The PDK used here is ASAP7 with modified .lib files: the timing, capacitance and power values were changed, while the .lef, .gds and wire RC files are unchanged. All results below are for the modified .lib, and differ from what the original PDK gives.

File: src/rtl/xadc_drp_pkg.sv
// rtl/xadc_drp_pkg.sv - shared types and constants for the XADC DRP read arbiter
package xadc_drp_pkg;

   // Read sequencer states: one DRP read in flight at a time.
   typedef enum logic [1:0] {
      ST_IDLE  = 2'd0,
      ST_ISSUE = 2'd1,
      ST_WAIT  = 2'd2,
      ST_RESP  = 2'd3
   } drp_state_t;

   // Commonly used XADC DRP register addresses.
   localparam logic [6:0] ADDR_TEMP   = 7'h00;
   localparam logic [6:0] ADDR_VCCINT = 7'h01;
   localparam logic [6:0] ADDR_VAUX5  = 7'h15;

   // XADC conversion results are left-justified: the 12-bit sample is do[15:4].
   function automatic logic [11:0] xadc_sample12(input logic [15:0] drp_word);
      return drp_word[15:4];
   endfunction

endpackage

File: src/rtl/rr_arbiter.sv
// rtl/rr_arbiter.sv - combinational round-robin pick of one requester
//
// Ports:
//   req     in   NUM_REQ  request vector
//   ptr     in   PTR_W    highest-priority requester for this pick
//   gnt     out  NUM_REQ  one-hot grant (all zero when no request)
//   any_req out  1        at least one request is pending
module rr_arbiter #(
   parameter int NUM_REQ = 4,
   parameter int PTR_W   = $clog2(NUM_REQ)
) (
   input  logic [NUM_REQ-1:0] req,
   input  logic [PTR_W-1:0]   ptr,
   output logic [NUM_REQ-1:0] gnt,
   output logic               any_req
);

   logic [PTR_W:0] pos;
   logic           found;

   // Walk from ptr upward with wrap; the first request hit wins.
   always_comb begin
      gnt   = '0;
      found = 1'b0;
      pos   = '0;
      for (int off = 0; off < NUM_REQ; off++) begin
         pos = {1'b0, ptr} + (PTR_W+1)'(off);
         if (pos >= (PTR_W+1)'(NUM_REQ)) begin
            pos = pos - (PTR_W+1)'(NUM_REQ);
         end
         if (!found && req[pos[PTR_W-1:0]]) begin
            gnt[pos[PTR_W-1:0]] = 1'b1;
            found               = 1'b1;
         end
      end
   end

   assign any_req = |req;

endmodule

File: src/rtl/xadc_drp_arbiter.sv
// rtl/xadc_drp_arbiter.sv - round-robin sharing of the XADC DRP read port
//
// Ports:
//   clk, reset        clock (also XADC dclk_in), async active-high reset
//   req, req_addr     per-requester level request and packed DRP address
//   rsp_valid         one-cycle completion pulse to the served requester
//   rsp_data          read data (0 on timeout), held until the next response
//   rsp_timeout       response was abandoned for lack of drdy
//   drp_den/daddr/dwe DRP control towards the XADC (read only, dwe=0)
//   drp_do, drp_drdy  DRP read data and ready from the XADC
//   eoc_in            XADC end-of-conversion
//   busy              sequencer not idle
//   timeout_count     saturating count of abandoned reads
module xadc_drp_arbiter
   import xadc_drp_pkg::*;
#(
   parameter int NUM_REQ     = 4,
   parameter int ADDR_W      = 7,
   parameter int DATA_W      = 16,
   parameter int TIMEOUT_CYC = 255,
   parameter int WAIT_EOC    = 1
) (
   input  logic                      clk,
   input  logic                      reset,
   input  logic [NUM_REQ-1:0]        req,
   input  logic [NUM_REQ*ADDR_W-1:0] req_addr,
   output logic [NUM_REQ-1:0]        rsp_valid,
   output logic [DATA_W-1:0]         rsp_data,
   output logic                      rsp_timeout,
   output logic                      drp_den,
   output logic [ADDR_W-1:0]         drp_daddr,
   output logic                      drp_dwe,
   input  logic [DATA_W-1:0]         drp_do,
   input  logic                      drp_drdy,
   input  logic                      eoc_in,
   output logic                      busy,
   output logic [7:0]                timeout_count
);

   localparam int         PTR_W    = $clog2(NUM_REQ);
   localparam logic [7:0] TMO_LAST = 8'(TIMEOUT_CYC - 1);

   drp_state_t           state_q, state_d;
   logic [PTR_W-1:0]     idx_q, idx_d;
   logic [PTR_W-1:0]     rr_q, rr_d;
   logic                 eoc_pending_q, eoc_pending_d;
   logic [7:0]           wait_cnt_q, wait_cnt_d;
   logic                 den_q, den_d;
   logic [ADDR_W-1:0]    daddr_q, daddr_d;
   logic [NUM_REQ-1:0]   rsp_valid_q, rsp_valid_d;
   logic [DATA_W-1:0]    rsp_data_q, rsp_data_d;
   logic                 rsp_timeout_q, rsp_timeout_d;
   logic                 busy_q, busy_d;
   logic [7:0]           tmo_cnt_q, tmo_cnt_d;

   logic [NUM_REQ-1:0]   gnt;
   logic                 any_req;
   logic [PTR_W-1:0]     gnt_idx;
   logic [ADDR_W-1:0]    gnt_addr;
   logic                 eoc_ok;

   rr_arbiter #(
      .NUM_REQ (NUM_REQ),
      .PTR_W   (PTR_W)
   ) u_rr (
      .req     (req),
      .ptr     (rr_q),
      .gnt     (gnt),
      .any_req (any_req)
   );

   always_comb begin
      gnt_idx  = '0;
      gnt_addr = '0;
      for (int i = 0; i < NUM_REQ; i++) begin
         if (gnt[i]) begin
            gnt_idx  = PTR_W'(i);
            gnt_addr = req_addr[i*ADDR_W +: ADDR_W];
         end
      end
   end

   // A live eoc_in counts as fresh so the grant needs no extra cycle.
   assign eoc_ok = (WAIT_EOC == 0) || eoc_pending_q || eoc_in;

   always_comb begin
      state_d       = state_q;
      idx_d         = idx_q;
      rr_d          = rr_q;
      wait_cnt_d    = wait_cnt_q;
      den_d         = 1'b0;
      daddr_d       = daddr_q;
      rsp_valid_d   = '0;
      rsp_data_d    = rsp_data_q;
      rsp_timeout_d = rsp_timeout_q;
      tmo_cnt_d     = tmo_cnt_q;

      // Set after clear so an EOC arriving during ISSUE is kept.
      eoc_pending_d = eoc_pending_q;
      if (state_q == ST_ISSUE) begin
         eoc_pending_d = 1'b0;
      end
      if (eoc_in) begin
         eoc_pending_d = 1'b1;
      end

      case (state_q)
         ST_IDLE: begin
            if (any_req && eoc_ok) begin
               idx_d   = gnt_idx;
               daddr_d = gnt_addr;
               den_d   = 1'b1;
               state_d = ST_ISSUE;
            end
         end
         ST_ISSUE: begin
            wait_cnt_d = '0;
            state_d    = ST_WAIT;
         end
         ST_WAIT: begin
            if (drp_drdy) begin
               rsp_data_d         = drp_do;
               rsp_timeout_d      = 1'b0;
               rsp_valid_d[idx_q] = 1'b1;
               state_d            = ST_RESP;
            end else if (wait_cnt_q == TMO_LAST) begin
               rsp_data_d         = '0;
               rsp_timeout_d      = 1'b1;
               rsp_valid_d[idx_q] = 1'b1;
               if (tmo_cnt_q != 8'hFF) begin
                  tmo_cnt_d = tmo_cnt_q + 8'd1;
               end
               state_d            = ST_RESP;
            end else begin
               wait_cnt_d = wait_cnt_q + 8'd1;
            end
         end
         ST_RESP: begin
            rr_d    = (idx_q == PTR_W'(NUM_REQ - 1)) ? '0 : idx_q + 1'b1;
            state_d = ST_IDLE;
         end
         default: state_d = ST_IDLE;
      endcase

      busy_d = (state_d != ST_IDLE);
   end

   always_ff @(posedge clk or posedge reset) begin
      if (reset) begin
         state_q       <= ST_IDLE;
         idx_q         <= '0;
         rr_q          <= '0;
         eoc_pending_q <= 1'b0;
         wait_cnt_q    <= '0;
         den_q         <= 1'b0;
         daddr_q       <= '0;
         rsp_valid_q   <= '0;
         rsp_data_q    <= '0;
         rsp_timeout_q <= 1'b0;
         busy_q        <= 1'b0;
         tmo_cnt_q     <= '0;
      end else begin
         state_q       <= state_d;
         idx_q         <= idx_d;
         rr_q          <= rr_d;
         eoc_pending_q <= eoc_pending_d;
         wait_cnt_q    <= wait_cnt_d;
         den_q         <= den_d;
         daddr_q       <= daddr_d;
         rsp_valid_q   <= rsp_valid_d;
         rsp_data_q    <= rsp_data_d;
         rsp_timeout_q <= rsp_timeout_d;
         busy_q        <= busy_d;
         tmo_cnt_q     <= tmo_cnt_d;
      end
   end

   assign rsp_valid     = rsp_valid_q;
   assign rsp_data      = rsp_data_q;
   assign rsp_timeout   = rsp_timeout_q;
   assign drp_den       = den_q;
   assign drp_daddr     = daddr_q;
   assign drp_dwe       = 1'b0;
   assign busy          = busy_q;
   assign timeout_count = tmo_cnt_q;

endmodule

File: config.mk
export PLATFORM = asap7
export DESIGN_NAME = xadc_drp_arbiter
export DESIGN_NICKNAME = d
export VERILOG_FILES = /design/src/rtl/xadc_drp_pkg.sv /design/src/rtl/rr_arbiter.sv /design/src/rtl/xadc_drp_arbiter.sv
export SDC_FILE = /design/constraint.sdc
export NUM_CORES = 1
export LEC_CHECK = 0
export ABC_CLOCK_PERIOD_IN_PS = 210
export BC_NLDM_LIB_FILES = /design/modified/asap7sc7p5t_AO_RVT_FF_nldm_211120.lib /design/modified/asap7sc7p5t_INVBUF_RVT_FF_nldm_220122.lib /design/modified/asap7sc7p5t_OA_RVT_FF_nldm_211120.lib /design/modified/asap7sc7p5t_SIMPLE_RVT_FF_nldm_211120.lib /design/modified/asap7sc7p5t_SEQ_RVT_FF_nldm_220123.lib
export BUFFER_PORTS_ARGS = -buffer_cell BUFx4_ASAP7_75t_R
export CAP_MARGIN = 40
export CORE_ASPECT_RATIO = 1.25
export CORE_MARGIN = 1.2
export CORE_UTILIZATION = 40
export CORNER = BC
export CTS_CLUSTER_SIZE = 10
export DETAILED_ROUTE_END_ITERATION = 10
export PLACE_DENSITY = 0.76
export SLEW_MARGIN = 20
export SYNTH_ARGS = -nofsm -noshare
export SYNTH_HDL_FRONTEND = slang
export SYNTH_SLANG_ARGS = --single-unit
export TNS_END_PERCENT = 30
File: constraint.sdc
# times in ps, capacitances in fF
create_clock -name clk -period 210 [get_ports clk]
set_clock_uncertainty 10 [all_clocks]
set_input_delay 10.5 -clock clk [delete_from_list [all_inputs] [get_ports clk]]
set_output_delay 10.5 -clock clk [all_outputs]
set_load 5 [all_outputs]
File: asap7_excerpts/config.mk
# Some lines of asap7/config.mk
# A value set with ?= is a default, which the design's own settings replace.
export DONT_USE_CELLS          = *x1p*_ASAP7* *xp*_ASAP7*
export DONT_USE_CELLS          += SDF* ICG*
export IO_PLACER_H             ?= M4
export IO_PLACER_V             ?= M5
export MIN_ROUTING_LAYER       ?= M2
export MIN_CLK_ROUTING_LAYER   ?= M4
export MAX_ROUTING_LAYER       ?= M7
File: asap7_excerpts/tech.lef
# Some lines of asap7/lef/asap7_tech_1x_201209.lef
LAYER M2
  TYPE ROUTING ;
  DIRECTION HORIZONTAL ;
  WIDTH 0.018 ;
  PITCH 0.045 0.036 ;
END M2
LAYER M3
  TYPE ROUTING ;
  DIRECTION VERTICAL ;
  PITCH 0.036 ;
  WIDTH 0.018 ;
END M3
LAYER M4
  TYPE ROUTING ;
  DIRECTION HORIZONTAL ;
  PITCH 0.048 ;
  WIDTH 0.024 ;
END M4
LAYER M5
  TYPE ROUTING ;
  DIRECTION VERTICAL ;
  PITCH 0.048 ;
  WIDTH 0.024 ;
END M5
LAYER M6
  TYPE ROUTING ;
  DIRECTION HORIZONTAL ;
  PITCH 0.064 ;
  WIDTH 0.032 ;
END M6
LAYER M7
  TYPE ROUTING ;
  DIRECTION VERTICAL ;
  PITCH 0.064 ;
  WIDTH 0.032 ;
  TYPE ROUTING ;
  DIRECTION VERTICAL ;
END M7
# Some lines of asap7/lef/asap7sc7p5t_28_R_1x_220121a.lef
SITE asap7sc7p5t
  CLASS CORE ;
  SIZE 0.054 BY 0.270 ;
END asap7sc7p5t
File: asap7_excerpts/setRC.tcl
# Some lines of asap7/setRC.tcl
# kohm/um and fF/um, for estimates until the routed wires are extracted.
set_layer_rc -layer M2 -resistance 4.62311E-02 -capacitance 1.84542E-01
set_layer_rc -layer M3 -resistance 3.63251E-02 -capacitance 1.53955E-01
set_layer_rc -layer M4 -resistance 2.03083E-02 -capacitance 1.89434E-01
set_layer_rc -layer M5 -resistance 1.93005E-02 -capacitance 1.71593E-01
set_layer_rc -layer M6 -resistance 1.18619E-02 -capacitance 1.76146E-01
set_layer_rc -layer M7 -resistance 1.25311E-02 -capacitance 1.47030E-01
set_wire_rc -signal -resistance 3.23151E-02 -capacitance 1.73323E-01
set_wire_rc -clock -resistance 5.13971E-02 -capacitance 1.44549E-01
File: asap7_excerpts/modified/cells.lib
/* modified .lib (not the original values) */
/* An excerpt, not the whole library; the values are the modified ones that the flow read. Cells:
   for some kinds of gate, the type with the most total area after synthesis of run 1. It also
   covers part of the worst setup path after layout of run 1. Some of that path's arcs have their
   delay table, with only the index points near the path's slews and loads. The other tables are
   samples, cut to their first index points. Units and nominal conditions, the same in each file,
   are given once. Other cells, attributes and tables are omitted. */
/* /design/modified/asap7sc7p5t_AO_RVT_FF_nldm_211120.lib (modified) */
library (asap7sc7p5t_AO_RVT_FF_nldm_211120) {
  delay_model : table_lookup;
  capacitive_load_unit (1,ff);
  leakage_power_unit : "1pW";
  time_unit : "1ps";
  voltage_unit : "1V";
  nom_voltage : 0.77;
  lu_table_template (delay_template_7x7_x1) {
    variable_1 : input_net_transition;
    variable_2 : total_output_net_capacitance;
  }
  power_lut_template (power_template_7x7_x1) {
    variable_1 : input_transition_time;
    variable_2 : total_output_net_capacitance;
  }
  cell (AO22x1_ASAP7_75t_R) {
    area : 0.13122;
    leakage_power () {
      value : 97.7535;
    }
    pin (Y) {
      direction : output;
      function : "(A1 * A2) + (B1 * B2)";
      max_capacitance : 46.08;
      timing () {
        related_pin : "A1";
        timing_sense : positive_unate;
        timing_type : combinational;
        cell_rise (delay_template_7x7_x1) {
          index_1 ("5, 10, 20");
          index_2 ("0.72, 1.44, 2.88");
          values ( \
            "16.8937, 19.5951, 24.2566", \
            "17.9405, 20.6384, 25.2997", \
            "19.9183, 22.6289, 27.297" \
          );
        }
      }
      internal_power () {
        related_pin : "B2";
        when : "(!A1 * !A2 * B1)";
        rise_power (power_template_7x7_x1) {
          index_1 ("5, 10");
          index_2 ("0.72, 1.44");
          values ( \
            "0.0942595, 0.0981137", \
            "0.0910613, 0.0946908" \
          );
        }
      }
    }
    pin (A1) {
      direction : input;
      capacitance : 0.361155;
    }
    pin (A2) {
      direction : input;
      capacitance : 0.392451;
    }
    pin (B1) {
      direction : input;
      capacitance : 0.382353;
    }
    pin (B2) {
      direction : input;
      capacitance : 0.405532;
    }
  }
}
/* /design/modified/asap7sc7p5t_INVBUF_RVT_FF_nldm_220122.lib (modified) */
library (asap7sc7p5t_INVBUF_RVT_FF_nldm_211120) {
  lu_table_template (delay_template_7x7_x1) {
    variable_1 : input_net_transition;
    variable_2 : total_output_net_capacitance;
  }
  power_lut_template (power_template_7x7_x1) {
    variable_1 : input_transition_time;
    variable_2 : total_output_net_capacitance;
  }
  cell (BUFx2_ASAP7_75t_R) {
    area : 0.0729;
    leakage_power () {
      value : 142.645;
    }
    pin (Y) {
      direction : output;
      function : "A";
      max_capacitance : 92.16;
      timing () {
        related_pin : "A";
        timing_sense : positive_unate;
        timing_type : combinational;
        cell_rise (delay_template_7x7_x1) {
          index_1 ("5, 10, 20");
          index_2 ("1.44, 2.88, 5.76");
          values ( \
            "13.7313, 16.206, 20.5942", \
            "15.3813, 17.8496, 22.2405", \
            "18.3052, 20.7582, 25.1379" \
          );
        }
      }
    }
    pin (A) {
      direction : input;
      capacitance : 0.450093;
    }
  }
  cell (INVx1_ASAP7_75t_R) {
    area : 0.04374;
    leakage_power () {
      value : 29.0284;
    }
    pin (Y) {
      direction : output;
      function : "!A";
      max_capacitance : 46.08;
      timing () {
        related_pin : "A";
        timing_sense : negative_unate;
        timing_type : combinational;
        cell_rise (delay_template_7x7_x1) {
          index_1 ("5, 10");
          index_2 ("0.72, 1.44");
          values ( \
            "6.07471, 8.38454", \
            "7.80342, 10.3514" \
          );
        }
      }
      internal_power () {
        related_pin : "A";
        rise_power (power_template_7x7_x1) {
          index_1 ("5, 10");
          index_2 ("0.72, 1.44, 2.88");
          values ( \
            "0.140503, 0.144705, 0.148153", \
            "0.13528, 0.137809, 0.140369" \
          );
        }
      }
    }
    pin (A) {
      direction : input;
      capacitance : 0.704227;
    }
  }
}
/* /design/modified/asap7sc7p5t_OA_RVT_FF_nldm_211120.lib (modified) */
library (asap7sc7p5t_OA_RVT_FF_nldm_211120) {
  lu_table_template (delay_template_7x7_x1) {
    variable_1 : input_net_transition;
    variable_2 : total_output_net_capacitance;
  }
  cell (OA222x2_ASAP7_75t_R) {
    area : 0.17496;
    leakage_power () {
      value : 219.537;
    }
    pin (Y) {
      direction : output;
      function : "(A1 * B1 * C1) + (A1 * B1 * C2) + (A1 * B2 * C1) + (A1 * B2 * C2) + (A2 * B1 * C1) + (A2 * B1 * C2) + (A2 * B2 * C1) + (A2 * B2 * C2)";
      max_capacitance : 92.16;
      timing () {
        related_pin : "A1";
        timing_sense : positive_unate;
        timing_type : combinational;
        cell_rise (delay_template_7x7_x1) {
          index_1 ("5, 10");
          index_2 ("1.44, 2.88");
          values ( \
            "27.1805, 30.6429", \
            "28.577, 32.0296" \
          );
        }
      }
    }
    pin (A1) {
      direction : input;
      capacitance : 0.783418;
    }
    pin (A2) {
      direction : input;
      capacitance : 0.731233;
    }
    pin (B1) {
      direction : input;
      capacitance : 0.729754;
    }
    pin (B2) {
      direction : input;
      capacitance : 0.675096;
    }
    pin (C1) {
      direction : input;
      capacitance : 0.733966;
    }
    pin (C2) {
      direction : input;
      capacitance : 0.693899;
    }
  }
}
/* /design/modified/asap7sc7p5t_SIMPLE_RVT_FF_nldm_211120.lib (modified) */
library (asap7sc7p5t_SIMPLE_RVT_FF_nldm_250407) {
  lu_table_template (delay_template_7x7) {
    variable_1 : input_net_transition;
    variable_2 : total_output_net_capacitance;
  }
  cell (AND3x1_ASAP7_75t_R) {
    area : 0.08748;
    cell_leakage_power : 66.4168;
    leakage_power () {
      value : 66.4168;
    }
    pin (Y) {
      direction : output;
      function : "(A * B * C)";
      max_capacitance : 46.08;
      timing () {
        related_pin : "A";
        timing_sense : positive_unate;
        timing_type : combinational;
        cell_rise (delay_template_7x7) {
          index_1 ("5, 10");
          index_2 ("0.72, 1.44, 2.88");
          values ( \
            "18.5999, 21.6229, 26.7847", \
            "20.0827, 23.0889, 28.2428" \
          );
        }
      }
    }
    pin (A) {
      direction : input;
      capacitance : 0.607589;
    }
    pin (B) {
      direction : input;
      capacitance : 0.569576;
    }
    pin (C) {
      direction : input;
      capacitance : 0.600238;
    }
  }
  cell (NAND2x1_ASAP7_75t_R) {
    area : 0.08748;
    cell_leakage_power : 72.2926;
    leakage_power () {
      value : 72.2926;
    }
    pin (Y) {
      direction : output;
      function : "(!A) + (!B)";
      max_capacitance : 46.08;
      timing () {
        related_pin : "A";
        timing_sense : negative_unate;
        timing_type : combinational;
        cell_rise (delay_template_7x7) {
          index_1 ("5, 10, 20");
          index_2 ("0.72, 1.44, 2.88");
          values ( \
            "10.2365, 12.8795, 18.0171", \
            "12.4001, 15.0588, 20.2314", \
            "16.2285, 19.392, 24.7685" \
          );
        }
      }
    }
    pin (A) {
      direction : input;
      capacitance : 0.841604;
    }
    pin (B) {
      direction : input;
      capacitance : 0.842829;
    }
  }
  cell (NOR3x1_ASAP7_75t_R) {
    area : 0.16038;
    cell_leakage_power : 75.1544;
    leakage_power () {
      value : 75.1544;
    }
    pin (Y) {
      direction : output;
      function : "(!A * !B * !C)";
      max_capacitance : 46.08;
      timing () {
        related_pin : "A";
        timing_sense : negative_unate;
        timing_type : combinational;
        cell_rise (delay_template_7x7) {
          index_1 ("5, 10, 20");
          index_2 ("0.72, 1.44");
          values ( \
            "7.20401, 9.42049", \
            "8.66713, 10.9133", \
            "10.5156, 13.4725" \
          );
        }
      }
    }
    pin (A) {
      direction : input;
      capacitance : 1.16254;
    }
    pin (B) {
      direction : input;
      capacitance : 1.13116;
    }
    pin (C) {
      direction : input;
      capacitance : 1.09933;
    }
  }
  cell (OR2x2_ASAP7_75t_R) {
    area : 0.08748;
    cell_leakage_power : 99.3231;
    leakage_power () {
      value : 99.3231;
    }
    pin (Y) {
      direction : output;
      function : "(A) + (B)";
      max_capacitance : 92.16;
    }
    pin (A) {
      direction : input;
      capacitance : 0.631531;
    }
    pin (B) {
      direction : input;
      capacitance : 0.629246;
    }
  }
  cell (OR4x1_ASAP7_75t_R) {
    area : 0.10206;
    pin (Y) {
      direction : output;
      function : "(A) + (B) + (C) + (D)";
      max_capacitance : 46.08;
      timing () {
        related_pin : "A";
        timing_sense : positive_unate;
        timing_type : combinational;
        cell_fall (delay_template_7x7) {
          index_1 ("20, 40");
          index_2 ("0.72, 1.44, 2.88");
          values ( \
            "24.4356, 27.1859, 31.692", \
            "29.118, 31.9651, 36.5523" \
          );
        }
      }
    }
    pin (A) {
      direction : input;
      capacitance : 0.722623;
    }
    pin (B) {
      direction : input;
      capacitance : 0.67501;
    }
    pin (C) {
      direction : input;
      capacitance : 0.673567;
    }
    pin (D) {
      direction : input;
      capacitance : 0.693487;
    }
  }
  cell (OR4x2_ASAP7_75t_R) {
    area : 0.11664;
    pin (Y) {
      direction : output;
      function : "(A) + (B) + (C) + (D)";
      max_capacitance : 92.16;
      timing () {
        related_pin : "A";
        timing_sense : positive_unate;
        timing_type : combinational;
        cell_fall (delay_template_7x7) {
          index_1 ("10, 20, 40");
          index_2 ("1.44, 2.88");
          values ( \
            "27.7887, 30.9349", \
            "30.2923, 33.4295", \
            "35.6939, 38.8374" \
          );
        }
      }
    }
    pin (A) {
      direction : input;
      capacitance : 0.722648;
    }
    pin (B) {
      direction : input;
      capacitance : 0.675367;
    }
    pin (C) {
      direction : input;
      capacitance : 0.672851;
    }
    pin (D) {
      direction : input;
      capacitance : 0.692687;
    }
  }
  cell (OR5x1_ASAP7_75t_R) {
    area : 0.11664;
    pin (Y) {
      direction : output;
      function : "(A) + (B) + (C) + (D) + (E)";
      max_capacitance : 46.08;
      timing () {
        related_pin : "A";
        timing_sense : positive_unate;
        timing_type : combinational;
        cell_fall (delay_template_7x7) {
          index_1 ("5, 10, 20");
          index_2 ("2.88, 5.76, 11.52");
          values ( \
            "31.8305, 39.9916, 54.1274", \
            "32.7866, 40.9514, 55.095", \
            "35.1847, 43.3456, 57.475" \
          );
        }
      }
    }
    pin (A) {
      direction : input;
      capacitance : 0.624074;
    }
    pin (B) {
      direction : input;
      capacitance : 0.574726;
    }
    pin (C) {
      direction : input;
      capacitance : 0.572521;
    }
    pin (D) {
      direction : input;
      capacitance : 0.572968;
    }
    pin (E) {
      direction : input;
      capacitance : 0.617814;
    }
  }
  cell (TIEHIx1_ASAP7_75t_R) {
    area : 0.04374;
    cell_leakage_power : 0.847549;
    leakage_power () {
      value : 0.847549;
    }
    pin (H) {
      direction : output;
      function : "1";
    }
  }
  cell (XNOR2x1_ASAP7_75t_R) {
    area : 0.17496;
    cell_leakage_power : 125.346;
    leakage_power () {
      value : 125.346;
    }
    pin (Y) {
      direction : output;
      function : "(A * B) + (!A * !B)";
      max_capacitance : 46.08;
      timing () {
        related_pin : "B";
        timing_sense : non_unate;
        timing_type : combinational;
        cell_rise (delay_template_7x7) {
          index_1 ("10, 20");
          index_2 ("0.72, 1.44");
          values ( \
            "14.8727, 18.1705", \
            "17.9254, 21.775" \
          );
        }
      }
    }
    pin (A) {
      direction : input;
      capacitance : 2.01746;
    }
    pin (B) {
      direction : input;
      capacitance : 2.03909;
    }
  }
}
/* /design/modified/asap7sc7p5t_SEQ_RVT_FF_nldm_220123.lib (modified) */
library (asap7sc7p5t_SEQ_RVT_FF_nldm_220123) {
  lu_table_template (delay_template_7x7) {
    variable_1 : input_net_transition;
    variable_2 : total_output_net_capacitance;
  }
  power_lut_template (passive_power_template_7x1) {
    variable_1 : input_transition_time;
  }
  cell (DFFASRHQNx1_ASAP7_75t_R) {
    area : 0.37908;
    leakage_power () {
      value : 190.671;
    }
    pin (QN) {
      direction : output;
      function : "IQN";
      max_capacitance : 46.08;
      timing () {
        related_pin : "CLK";
        timing_sense : non_unate;
        timing_type : rising_edge;
        cell_fall (delay_template_7x7) {
          index_1 ("20, 40, 80");
          index_2 ("0.72, 1.44, 2.88");
          values ( \
            "50.2539, 55.0719, 62.8519", \
            "55.3585, 60.1725, 67.9411", \
            "62.1395, 66.9475, 74.7207" \
          );
        }
      }
    }
    pin (CLK) {
      direction : input;
      capacitance : 0.583656;
      internal_power () {
        when : "(!D * !RESETN * !SETN * !QN)";
        rise_power (passive_power_template_7x1) {
          index_1 ("5, 10");
          values ( \
            "0.270945, 0.267025" \
          );
        }
      }
    }
    pin (D) {
      direction : input;
      capacitance : 0.723178;
    }
    pin (RESETN) {
      direction : input;
      capacitance : 0.931374;
    }
    pin (SETN) {
      direction : input;
      capacitance : 1.35077;
    }
    ff (IQN,IQNN) {
      clear : "!SETN";
      clocked_on : "CLK";
      next_state : "!D";
      preset : "!RESETN";
    }
  }
}
# results with the modified .lib
# The excerpt's cells in the synthesized netlist of run 1
synth_cells_by_type:
  columns: ["cell", "count", "area_um2"]
  rows:
  - ["DFFASRHQNx1", 53, 20.091]
  - ["INVx1", 77, 3.368]
  - ["AO22x1", 17, 2.231]
  - ["OA222x2", 7, 1.225]
  - ["BUFx2", 14, 1.021]
  - ["NAND2x1", 11, 0.962]
  - ["AND3x1", 10, 0.875]
  - ["XNOR2x1", 5, 0.875]
  - ["OR2x2", 8, 0.700]
  - ["OR5x1", 3, 0.350]
  - ["OR4x1", 3, 0.306]
  - ["NOR3x1", 1, 0.160]
  - ["OR4x2", 1, 0.117]
  - ["TIEHIx1", 1, 0.044]
  - ["types not in the excerpt (17)", 69, 7.727]
  - ["all cells", 280, 40.051]

# Worst setup path after layout of run 1, arc by arc
# Loads are pin plus wire capacitance. Wire resistance can move a delay away from a plain table lookup.
layout_path_start:
  kind: "register -> register"
  launch_clk_at_ps: 48.7
layout_path_arcs:
  columns: ["cell", "arc", "edges", "wire_delay_in_ps", "in_slew_ps", "fanout", "output_load_fF", "cell_delay_ps", "out_arrival_ps"]
  rows:
  - ["DFFASRHQNx1", "CLK to QN", "rise to fall", 0.0, 26.2, 2, 1.41, 56.4, 105.1]
  - ["OR4x1", "A to Y", "fall to fall", 0.1, 23.1, 1, 0.81, 25.5, 130.7]
  - ["OR5x1", "A to Y", "fall to fall", 0.1, 9.9, 5, 4.06, 35.8, 166.5]
  - ["OR3x2", "C to Y", "fall to fall", 0.7, 29.2, 4, 2.98, 30.1, 197.3]
  - ["OR4x2", "A to Y", "fall to fall", 0.3, 14.0, 1, 2.11, 30.2, 227.9]
  - ["XNOR2x1", "B to Y", "fall to rise", 0.1, 13.3, 1, 0.81, 16.3, 244.3]
layout_path_end:
  arrival_time_ps: 244.4
  required_ps: 231.5
  slack_ps: -12.8

# results with the modified .lib
==> flow_metrics.tcl, run 1 <==
set metrics [dict create \
    final_common_cell "BUFx2" \
    rows 40 \
    route.m3.wl_um 613 \
    grt_pass1_vias 3720 \
    ys_ff_latch 53 \
    vias_per_cell 5.71 \
    end_kind "flip-flop" \
    gr-usage-all-layers_pct 8.79 \
    num_io_pins 91 \
    insertion_delay_ps 49 \
    grt_overflow 0 \
    placedInstanceArea_sq_um 56.3 \
    cp.arrival_ps 244 \
    critPathBufInv 0 \
    max_slew_margin_pct 74.5 \
    r2r_start "wait_cnt_q[3]" \
    most-common-layout-cells "BUFx2, BUFx4, INVx1, DFFASRHQNx1, TIEHIx1" \
    worstHoldStart "req_addr[12]" \
    max_stage_delay_ps 56 \
    syn-mean-instance-area_sq_um 0.143 \
    wl_m4_um 80 \
    crit_fanout 5 \
    max-cap-violations 0 \
    powerDensity_nw_per_um2 26500 \
    synth.distinct_cells 31 \
    ys.flop_type "DFFASRHQNx1" \
    cts_made_buffers 5 \
    synthCells 280 \
    rsz0062_at_grt "true" \
    ff_latch_area_sq_um 20.1 \
    fillers 441 \
    fin_util_pct 69.9 \
    synth_warnings 1 \
    setup_slack_ps -12.8 \
    slowest_stage "DFFASRHQNx1" \
    violations "setup timing" \
    first_pass_iters 3 \
    die_width_um 11.4 \
    hold_viol_final 0 \
    coreArea_sq_um 95.6 \
    clk_pin_slew_ps 26 \
    nNetsFinal 631 \
    m2_length_um 329 \
    drc_errors 0 \
    design_area_sq_um 66.8 \
    ir_drop_v 0.00911 \
    path_cells "OR4x1, OR5x1, OR3x2, OR4x2, XNOR2x1" \
    syn-cell-area_sq_um 40.1 \
    setup_viol 32 \
    finalCriticalPeriod_ps 223 \
    yosys.area.top_type_share_pct 50.2 \
    grt_pass1_wl_mm 1.71 \
    crit_start "wait_cnt_q[3]" \
    hpwl_um 710 \
    leakage_nw 47.6 \
    path_class "reg -> reg" \
    synthToLayoutAreaGrowth_pct 66.9 \
    ys_top_cells_by_area "DFFASRHQNx1, INVx1, AO22x1" \
    cts_tree "done" \
    place_congestion 0.562 \
    worst_setup_path_start_kind "flip-flop" \
    timing.final.max_slew_violations 0 \
    clk_path_buf_depth 2 \
    worstMarginPinSlew_ps 81.5 \
    routedWlPerCell_um 1.66 \
    cp.required_ps 232 \
    status "finished with violations" \
    synth_top_area_cell "DFFASRHQNx1" \
    ys_seq_area_share_pct 50.2 \
    grt_max_degree 22 \
    port_buffers 89 \
    h-tree-depth 2 \
    die_area_sq_um 154 \
    crit_family "simple AND/OR/NAND/NOR gates" \
    die_h_um 13.6 \
    hp-class "in -> reg" \
    root_buffer "BUFx4" \
    layout-drive-gt1-share_pct 53.3 \
    drt-total-wl_mm 1.10 \
    antenna_left 0 \
    dr_total_vias 3770 \
    n_antenna_cell 0 \
    multi_input_area_sq_um 15.4 \
    drt_iter0_drc 76 \
    fmaxAchievable_mhz 4490 \
    fin_crit_sh_pct 106 \
    synthArstFlopShare_pct 100 \
    initial_core_util_pct 41.9 \
    cts_sinks 53 \
]
## metrics by stage
stage	setup slack [ps]	TNS, ps	power [W]	hold WS (ps)	instances
floorplan	-25.2	-209	0.00118	0.803	332
global placement	-9.80	-46.1	0.00148	20.1	523
detailed placement	-13.4	-64.4	0.00149	20.3	523
CTS	-13.8	-160	0.00175	-12.2	648
global route	-16.9	-289	0.00183	0.372	660
finish	-12.8	-133	0.00177	0.948	660
## synthesized netlist by cell type, drive strengths merged, types with 3 or more instances
cell	count
INV	77
AND2	4
AO21	14
DFFASRHQN	53
OAI21	4
OR5	3
OR2	8
OR3	10
OR4	4
AOI21	13
BUF	16
OA222	7
AND3	10
OA21	5
AO22	17
XNOR2	5
AOI22	7
NAND2	11
## registers in the layout, summed over array words and instances (netlist names)
signal / count
rsp_valid: 4
eoc_pending_q: 1
timeout_count: 8
drp_den: 1
busy: 1
wait_cnt_q: 8
rsp_timeout: 1
rsp_data: 16
state_q: 2
idx_q: 2
drp_daddr: 7
rr_q: 2
## tightest hold or removal path, delay by kind of cell
kind                   cells  cell delay, ps
AO/OA/AOI/OAI              2              29
buffers and inverters      3              37
## worst paths after layout
kind / depth (start not counted) / endpoint / slack [ps]
max: 5 / timeout_count[5] / -13
min: 5 / drp_daddr[5] / 0.9
max reg2reg: 5 / timeout_count[5] / -13
min reg2reg: 1 / drp_daddr[3] / 36
max in group asynchronous: 6 / state_q[1] / 142
min in group asynchronous: 6 / busy / 9
## metal layers
metal  share of wire, %  global-route usage, %
M2                   30                   16.0
M3                   56                   20.0
M4                  7.3                   2.43
M5                  6.7                   4.17
M6                    0                      0
M7                    0                      0
## power by group
group	total (W)	internal (W)	leakage (nW)	switching, W
Sequential	0.000504	0.000426	6.04	0.0000780
Clock	0.000204	0.0000696	0.872	0.000135
Combinational	0.00106	0.000502	40.7	0.000559
## repair_timing
action                                  CTS  global route
endpoints found under the setup margin   38            42
pin swaps                                 9             9
hold buffers                            109             8
endpoints found under the hold margin    49             7
setup buffers                             8             5
gates resized for setup                   3             4
## cells by family (layout without fill, tap and decap cells)
logic type	after synthesis	count (layout)	share of synthesized area, %
AOI/OAI and AO/OA	72	72	22.2
DFF	53	53	50.2
and+or+nand+nor	54	54	13.1
buffers and inverters	93	341	11.7
xor gates and xnor gates	6	6	2.58
other	2	54	0.218
## layout make-up
| type | count | share of cell area (%) |
|---|---|---|
| timing repair buffer | 256 | 33.5 |
| sequential | 53 | 30.1 |
| multi-input combinational | 132 | 23.1 |
| inverter | 77 | 5.19 |
| tie | 54 | 3.53 |
| tap | 80 | 3.49 |
| clock buffer | 6 | 0.938 |
| clock inverter | 2 | 0.218 |
Note: power is estimated with default switching activity, not from simulation.
==> run 2: changes to the inputs <==
--- a/config.mk
+++ b/config.mk
@@ -16,6 +16,8 @@
 export CTS_CLUSTER_SIZE = 10
 export DETAILED_ROUTE_END_ITERATION = 10
 export PLACE_DENSITY = 0.76
+export RECOVER_POWER = 25
+export SETUP_SLACK_MARGIN = 10.0
 export SLEW_MARGIN = 20
 export SYNTH_ARGS = -nofsm -noshare
 export SYNTH_HDL_FRONTEND = slang
# results with the modified .lib
==> run 2 against run 1 <==
The flow still finishes with violations (setup timing). Worst setup slack improved by 2.8 ps. Sequential power about the same. Final area increased by 1.2%. Wire length increased by 1.5%. Register-to-register slack improved by 3 ps. Flip-flop and latch count unchanged. Combinational power about the same. First-iteration DRC count increased by 91%. Non-clock buffer count increased by 3. Die area unchanged. Total power increased by 5.3%. Largest power group unchanged.
==> flow_metrics.tcl, run 2 (synthesis results as in run 1) <==
set metrics [dict create \
    status "finished with violations" \
    violations "setup timing" \
    port_buffers 89 \
    path_class "reg -> reg" \
    vias_per_cell 5.77 \
    rrSetupSlack_ps -10 \
    most-common-layout-cells "BUFx2, BUFx4, INVx1, DFFASRHQNx1, TIEHIx1" \
    initial_core_util_pct 41.9 \
    drt_iter0_drc 145 \
    dpl_worst_slack_ps -12.4 \
    crit_fanout 4 \
    antenna_left 0 \
    die_area_sq_um 154 \
    crit_start "wait_cnt_q[6]" \
    setup_slack_ps -10.1 \
    cp.arrival_ps 244 \
    die_width_um 11.4 \
    layout-drive-gt1-share_pct 55.6 \
    hold_viol_final 0 \
    fmaxAchievable_mhz 4540 \
    powerDensity_nw_per_um2 27600 \
    worstHoldStart "drp_do[6]" \
    instances_no_fill 663 \
    worst_r2r_endpoint "timeout_count[5]" \
    total_power_w 0.00186 \
    drt-total-wl_mm 1.11 \
    rsz0062_at_grt "true" \
    cp.required_ps 234 \
    coreArea_sq_um 95.6 \
    root_buffer "BUFx4" \
    worstMarginPinSlew_ps 72.6 \
    clk_path_buf_depth 2 \
    die_h_um 13.6 \
    nNetsFinal 634 \
    crit_end "timeout_count[5]" \
    end_kind "flip-flop" \
    place_congestion 0.543 \
    drc_errors 0 \
    timing.final.max_slew_violations 0 \
    leakage_nw 49.5 \
    gr-usage-all-layers_pct 8.87 \
    fin_crit_sh_pct 105 \
    dr_total_vias 3828 \
    grt_max_degree 19 \
    ff2ff_path_depth 5 \
    worst_setup_path_start_kind "flip-flop" \
    dp_cells 521 \
    grt_overflow 0 \
    hp-class "in -> reg" \
    hpwl_um 705 \
    max-cap-violations 0 \
    setup_viol 39 \
    rows 40 \
    fin_setup_tns_ps -154 \
    h-tree-depth 2 \
    largest_register_ffs 16 \
    final_common_cell "BUFx2" \
    ir_drop_v 0.0110 \
    num_io_pins 91 \
    n_antenna_cell 0 \
    cts_made_buffers 5 \
    cts_tree "done" \
    clk_pin_slew_ps 25 \
    first_pass_iters 4 \
    routedWlPerCell_um 1.68 \
    grt_pass1_wl_mm 1.73 \
    finalCriticalPeriod_ps 220 \
    grt_pass1_vias 3744 \
    cts_sinks 53 \
    r2r_start "wait_cnt_q[6]" \
    synthToLayoutAreaGrowth_pct 68.8 \
    max_slew_margin_pct 77.3 \
    insertion_delay_ps 48 \
]
[run 2: power breakdown]
part	switching, W	leakage (nW)	internal, W
Combinational	0.000570	41.5	0.000510
Clock	0.000133	1.91	0.000150
Sequential	0.0000748	6.04	0.000426
Total	0.000777	49.5	0.00109
[run 2: what timing repair did]
| action | in CTS | in global routing |
|---|---|---|
| pin swaps | 12 | 11 |
| hold buffers | 110 | 9 |
| setup endpoints to repair | 43 | 46 |
| setup buffers | 11 | 5 |
| endpoints found under the hold margin | 46 | 7 |
| gates resized for setup | 5 | 9 |
[run 2: metal layers]
metal / up-vias / track usage (%) / wire (um)
M7: - / 0 / 0
M6: 0 / 0 / 0
M5: 0 / 4.41 / 82
M4: 83 / 2.48 / 91
M3: 279 / 20.8 / 621
M2: 2011 / 15.2 / 318
M1: 1455 / - / -
[run 2: stage by stage]
step                util, %  cell area, sq um  hold WS, ps
floorplan                 -              42.8        0.803
global placement       58.6              56.0         19.7
detailed placement     58.6              56.0         19.9
CTS                    69.5              66.5        -13.4
global route           70.7              67.6         2.89
finish                 70.7              67.6         4.43
[run 2: area by class of cell]
| class | instances | area, sq um |
|---|---|---|
| fillers | 411 | 28.0 |
| repair buffers | 259 | 22.5 |
| flip-flops and latches | 53 | 20.1 |
| multi-input cells | 132 | 15.6 |
| inverters | 77 | 3.47 |
| tie cells | 54 | 2.36 |
| well taps | 80 | 2.33 |
| clock buffers | 8 | 1.30 |
[run 2: critical path, cell delays in order, from the launching register on]
cell	delay, ps
DFFASRHQNx1	57
OR4x1	28
OR5x1	34
OR3x2	30
OR4x2	30
XNOR2x1	16
[run 2: worst min-delay path by stage]
stage | cells past startpoint | slack (ps) | to
after floorplan | 1 | 0.8 | eoc_pending_q
after global placement | 2 | 20 | rsp_data[14]
after detailed placement | 2 | 20 | rsp_data[13]
after CTS | 4 | -13 | drp_daddr[3]
after global routing | 5 | 3 | rsp_data[12]
final | 5 | 4 | rsp_data[6]
==> run 3: changes to the inputs <==
--- a/config.mk
+++ b/config.mk
@@ -21,5 +21,7 @@
 export SLEW_MARGIN = 20
 export SYNTH_ARGS = -nofsm -noshare
 export SYNTH_HDL_FRONTEND = slang
+export SYNTH_HIERARCHICAL = 1
+export SYNTH_MINIMUM_KEEP_SIZE = 0
 export SYNTH_SLANG_ARGS = --single-unit
 export TNS_END_PERCENT = 30
# results with the modified .lib
==> run 3 against run 2 <==
The run still ends with setup timing unresolved. Via count is 0.21% lower. Combinational power is 7% higher. First-iteration DRC count is 40% lower. Register-to-register slack worse by 34 ps. Highest routed layer unchanged. Final area is 1.1% higher. Critical endpoint is now drp_daddr[6]. Largest cell class unchanged. Critical path depth is 5 higher. Worst setup slack worse by 34 ps. Clock power is 25% lower. Total power hardly changed.
==> flow_metrics.tcl, run 3 <==
set metrics [dict create \
    placedInstanceArea_sq_um 59.4 \
    drc_errors 0 \
    path_class "reg -> reg" \
    clk_path_buf_depth 2 \
    hp-class "in -> reg" \
    synthTopCellsByCount "INVx1, DFFASRHQNx1, NAND2x1" \
    path_cells "INVx1, BUFx6f, INVx8, OA21x2, OA211x2, BUFx6f, NAND2x1, OA211x2, AO21x1, AOI22x1" \
    die_area_sq_um 164 \
    most-common-layout-cells "BUFx2, BUFx4, INVx1, DFFASRHQNx1, TIEHIx1" \
    yosys.area.top_type_share_pct 46.4 \
    cts_sinks 53 \
    die_h_um 14.0 \
    leakage_nw 51.0 \
    ir_drop_v 0.0123 \
    synth_top_area_cell "DFFASRHQNx1" \
    setup_slack_ps -43.9 \
    crit_fanout 7 \
    fin_util_pct 65.3 \
    cp.depth 10 \
    ff_latch_area_sq_um 20.1 \
    drt_iter0_drc 87 \
    max-cap-violations 0 \
    max_stage_delay_ps 56 \
    fillers 491 \
    grt_max_degree 22 \
    coreArea_sq_um 105 \
    cp.arrival_ps 275 \
    rows 42 \
    hpwl_um 729 \
    hold_path_depth 5 \
    crit_family "compound AO/OA/AOI/OAI gates" \
    clk_pin_slew_ps 25 \
    cts_made_buffers 5 \
    synth_warnings 33 \
    antenna_left 0 \
    dr_total_vias 3820 \
    worst_setup_path_start_kind "flip-flop" \
    slowest_stage "DFFASRHQNx1" \
    timing.final.max_slew_violations 0 \
    place_congestion 0.611 \
    max_slew_margin_pct 72.1 \
    cp.required_ps 231 \
    initial_core_util_pct 41.4 \
    n_antenna_cell 0 \
    yosys.cell_count.top_type "INVx1" \
    end_kind "flip-flop" \
    multi_input_area_sq_um 17.8 \
    synthCells 309 \
    root_buffer "BUFx4" \
    grt_overflow 0 \
    hold_viol_final 0 \
    rsz0062_at_grt "true" \
    design_area_sq_um 68.4 \
    ys.flop_type "DFFASRHQNx1" \
    finalCriticalPeriod_ps 254 \
    cts_tree "done" \
    drt-total-wl_mm 1.08 \
    layout-drive-gt1-share_pct 52.5 \
    violations "setup timing" \
    vias_per_cell 5.73 \
    synth.distinct_cells 35 \
    critPathBufInv 4 \
    num_io_pins 91 \
    syn-mean-instance-area_sq_um 0.140 \
    synthToLayoutAreaGrowth_pct 57.9 \
    routedWlPerCell_um 1.62 \
    status "finished with violations" \
    largest_register_ffs 16 \
    h-tree-depth 2 \
    grt_pass1_wl_mm 1.75 \
    ys_ff_latch 53 \
    nNetsFinal 635 \
    synthArstFlopShare_pct 100 \
    powerDensity_nw_per_um2 27200 \
    setup_viol 37 \
    ys_seq_area_share_pct 46.4 \
    final_common_cell "BUFx2" \
    fin_crit_sh_pct 121 \
    ys_top_cells_by_area "DFFASRHQNx1, INVx1, NAND2x1" \
    ff2ff_path_depth 10 \
    die_width_um 11.7 \
    total_power_w 0.00186 \
    first_pass_iters 4 \
    worstMarginPinSlew_ps 89.1 \
    port_buffers 89 \
    fmaxAchievable_mhz 3940 \
    syn-cell-area_sq_um 43.3 \
    gr-usage-all-layers_pct 8.10 \
    grt_pass1_vias 3868 \
    insertion_delay_ps 48 \
]
[run 3: cell type report]
type                            instances  area share [%]
Clock buffer                            6            1.09
Clock inverter                          1           0.128
Inverter                               70            4.80
Multi-Input combinational cell        157            26.0
Sequential cell                        53            29.4
Tap cell                               84            3.58
Tie cell                               54            3.45
Timing Repair Buffer                  242            31.5
[run 3: final timing paths]
path / startpoint / to / slack (ps)
max reg2reg: rr_q[1] / drp_daddr[6] / -44
max: rr_q[1] / drp_daddr[6] / -44
min reg2reg: drp_daddr[3] / drp_daddr[3] / 36
max in group asynchronous: reset / rsp_data[13] / 139
min in group asynchronous: reset / rr_q[0] / 21
min: req_addr[11] / drp_daddr[4] / 0.9
[run 3: per-stage QoR]
stage | cells | TNS (ps) | hold slack, ps | setup slack, ps
floorplan | 361 | -382 | 1.13 | -44.4
global placement | 554 | -317 | 19.8 | -35.4
detailed placement | 554 | -354 | 19.9 | -38.7
CTS | 665 | -310 | 0.0324 | -39.9
global route | 667 | -519 | 1.18 | -47.8
finish | 667 | -383 | 0.875 | -43.9
[run 3: what timing repair did]
item                                   in CTS  in global routing
gates cloned                                2                  0
pin swaps                                  16                 10
hold buffers                              100                  1
endpoints found under the hold margin      51                  1
resized for setup                          14                  9
setup endpoints to repair                  45                 47
setup buffers                               2                  1
[run 3: power by group]
group	internal (W)	leakage, nW	switching [W]
Clock	0.0000838	1.06	0.000127
Combinational	0.000545	44.0	0.000613
Sequential	0.000421	6.03	0.0000723
[run 3: cell families (layout without fill, tap and decap cells)]
| family | count (synthesis) | in the layout | synth area share (%) |
|---|---|---|---|
| AO/OA/AOI/OAI | 84 | 84 | 23.1 |
| AND/OR/NAND/NOR | 68 | 68 | 15.2 |
| other | 2 | 54 | 0.202 |
| buffers and inverters | 97 | 319 | 13.1 |
| XOR/XNOR | 5 | 5 | 1.95 |
| flip-flops | 53 | 53 | 46.4 |
[run 3: worst min-delay path, stage by stage]
cell     delay (ps)
BUFx4            17
NAND2x1           8
OA211x2          20
AO21x1           12
AOI22x1           8
[run 3: metal layers]
| metal | GRT usage (%) | vias up | routed length, um |
|---|---|---|---|
| M1 | - | 1505 | - |
| M3 | 18.8 | 238 | 595 |
| M2 | 15.0 | 2025 | 341 |
| M5 | 2.48 | 0 | 43 |
| M4 | 2.71 | 52 | 97 |
| M7 | 0 | - | 0 |
| M6 | 0 | 0 | 0 |
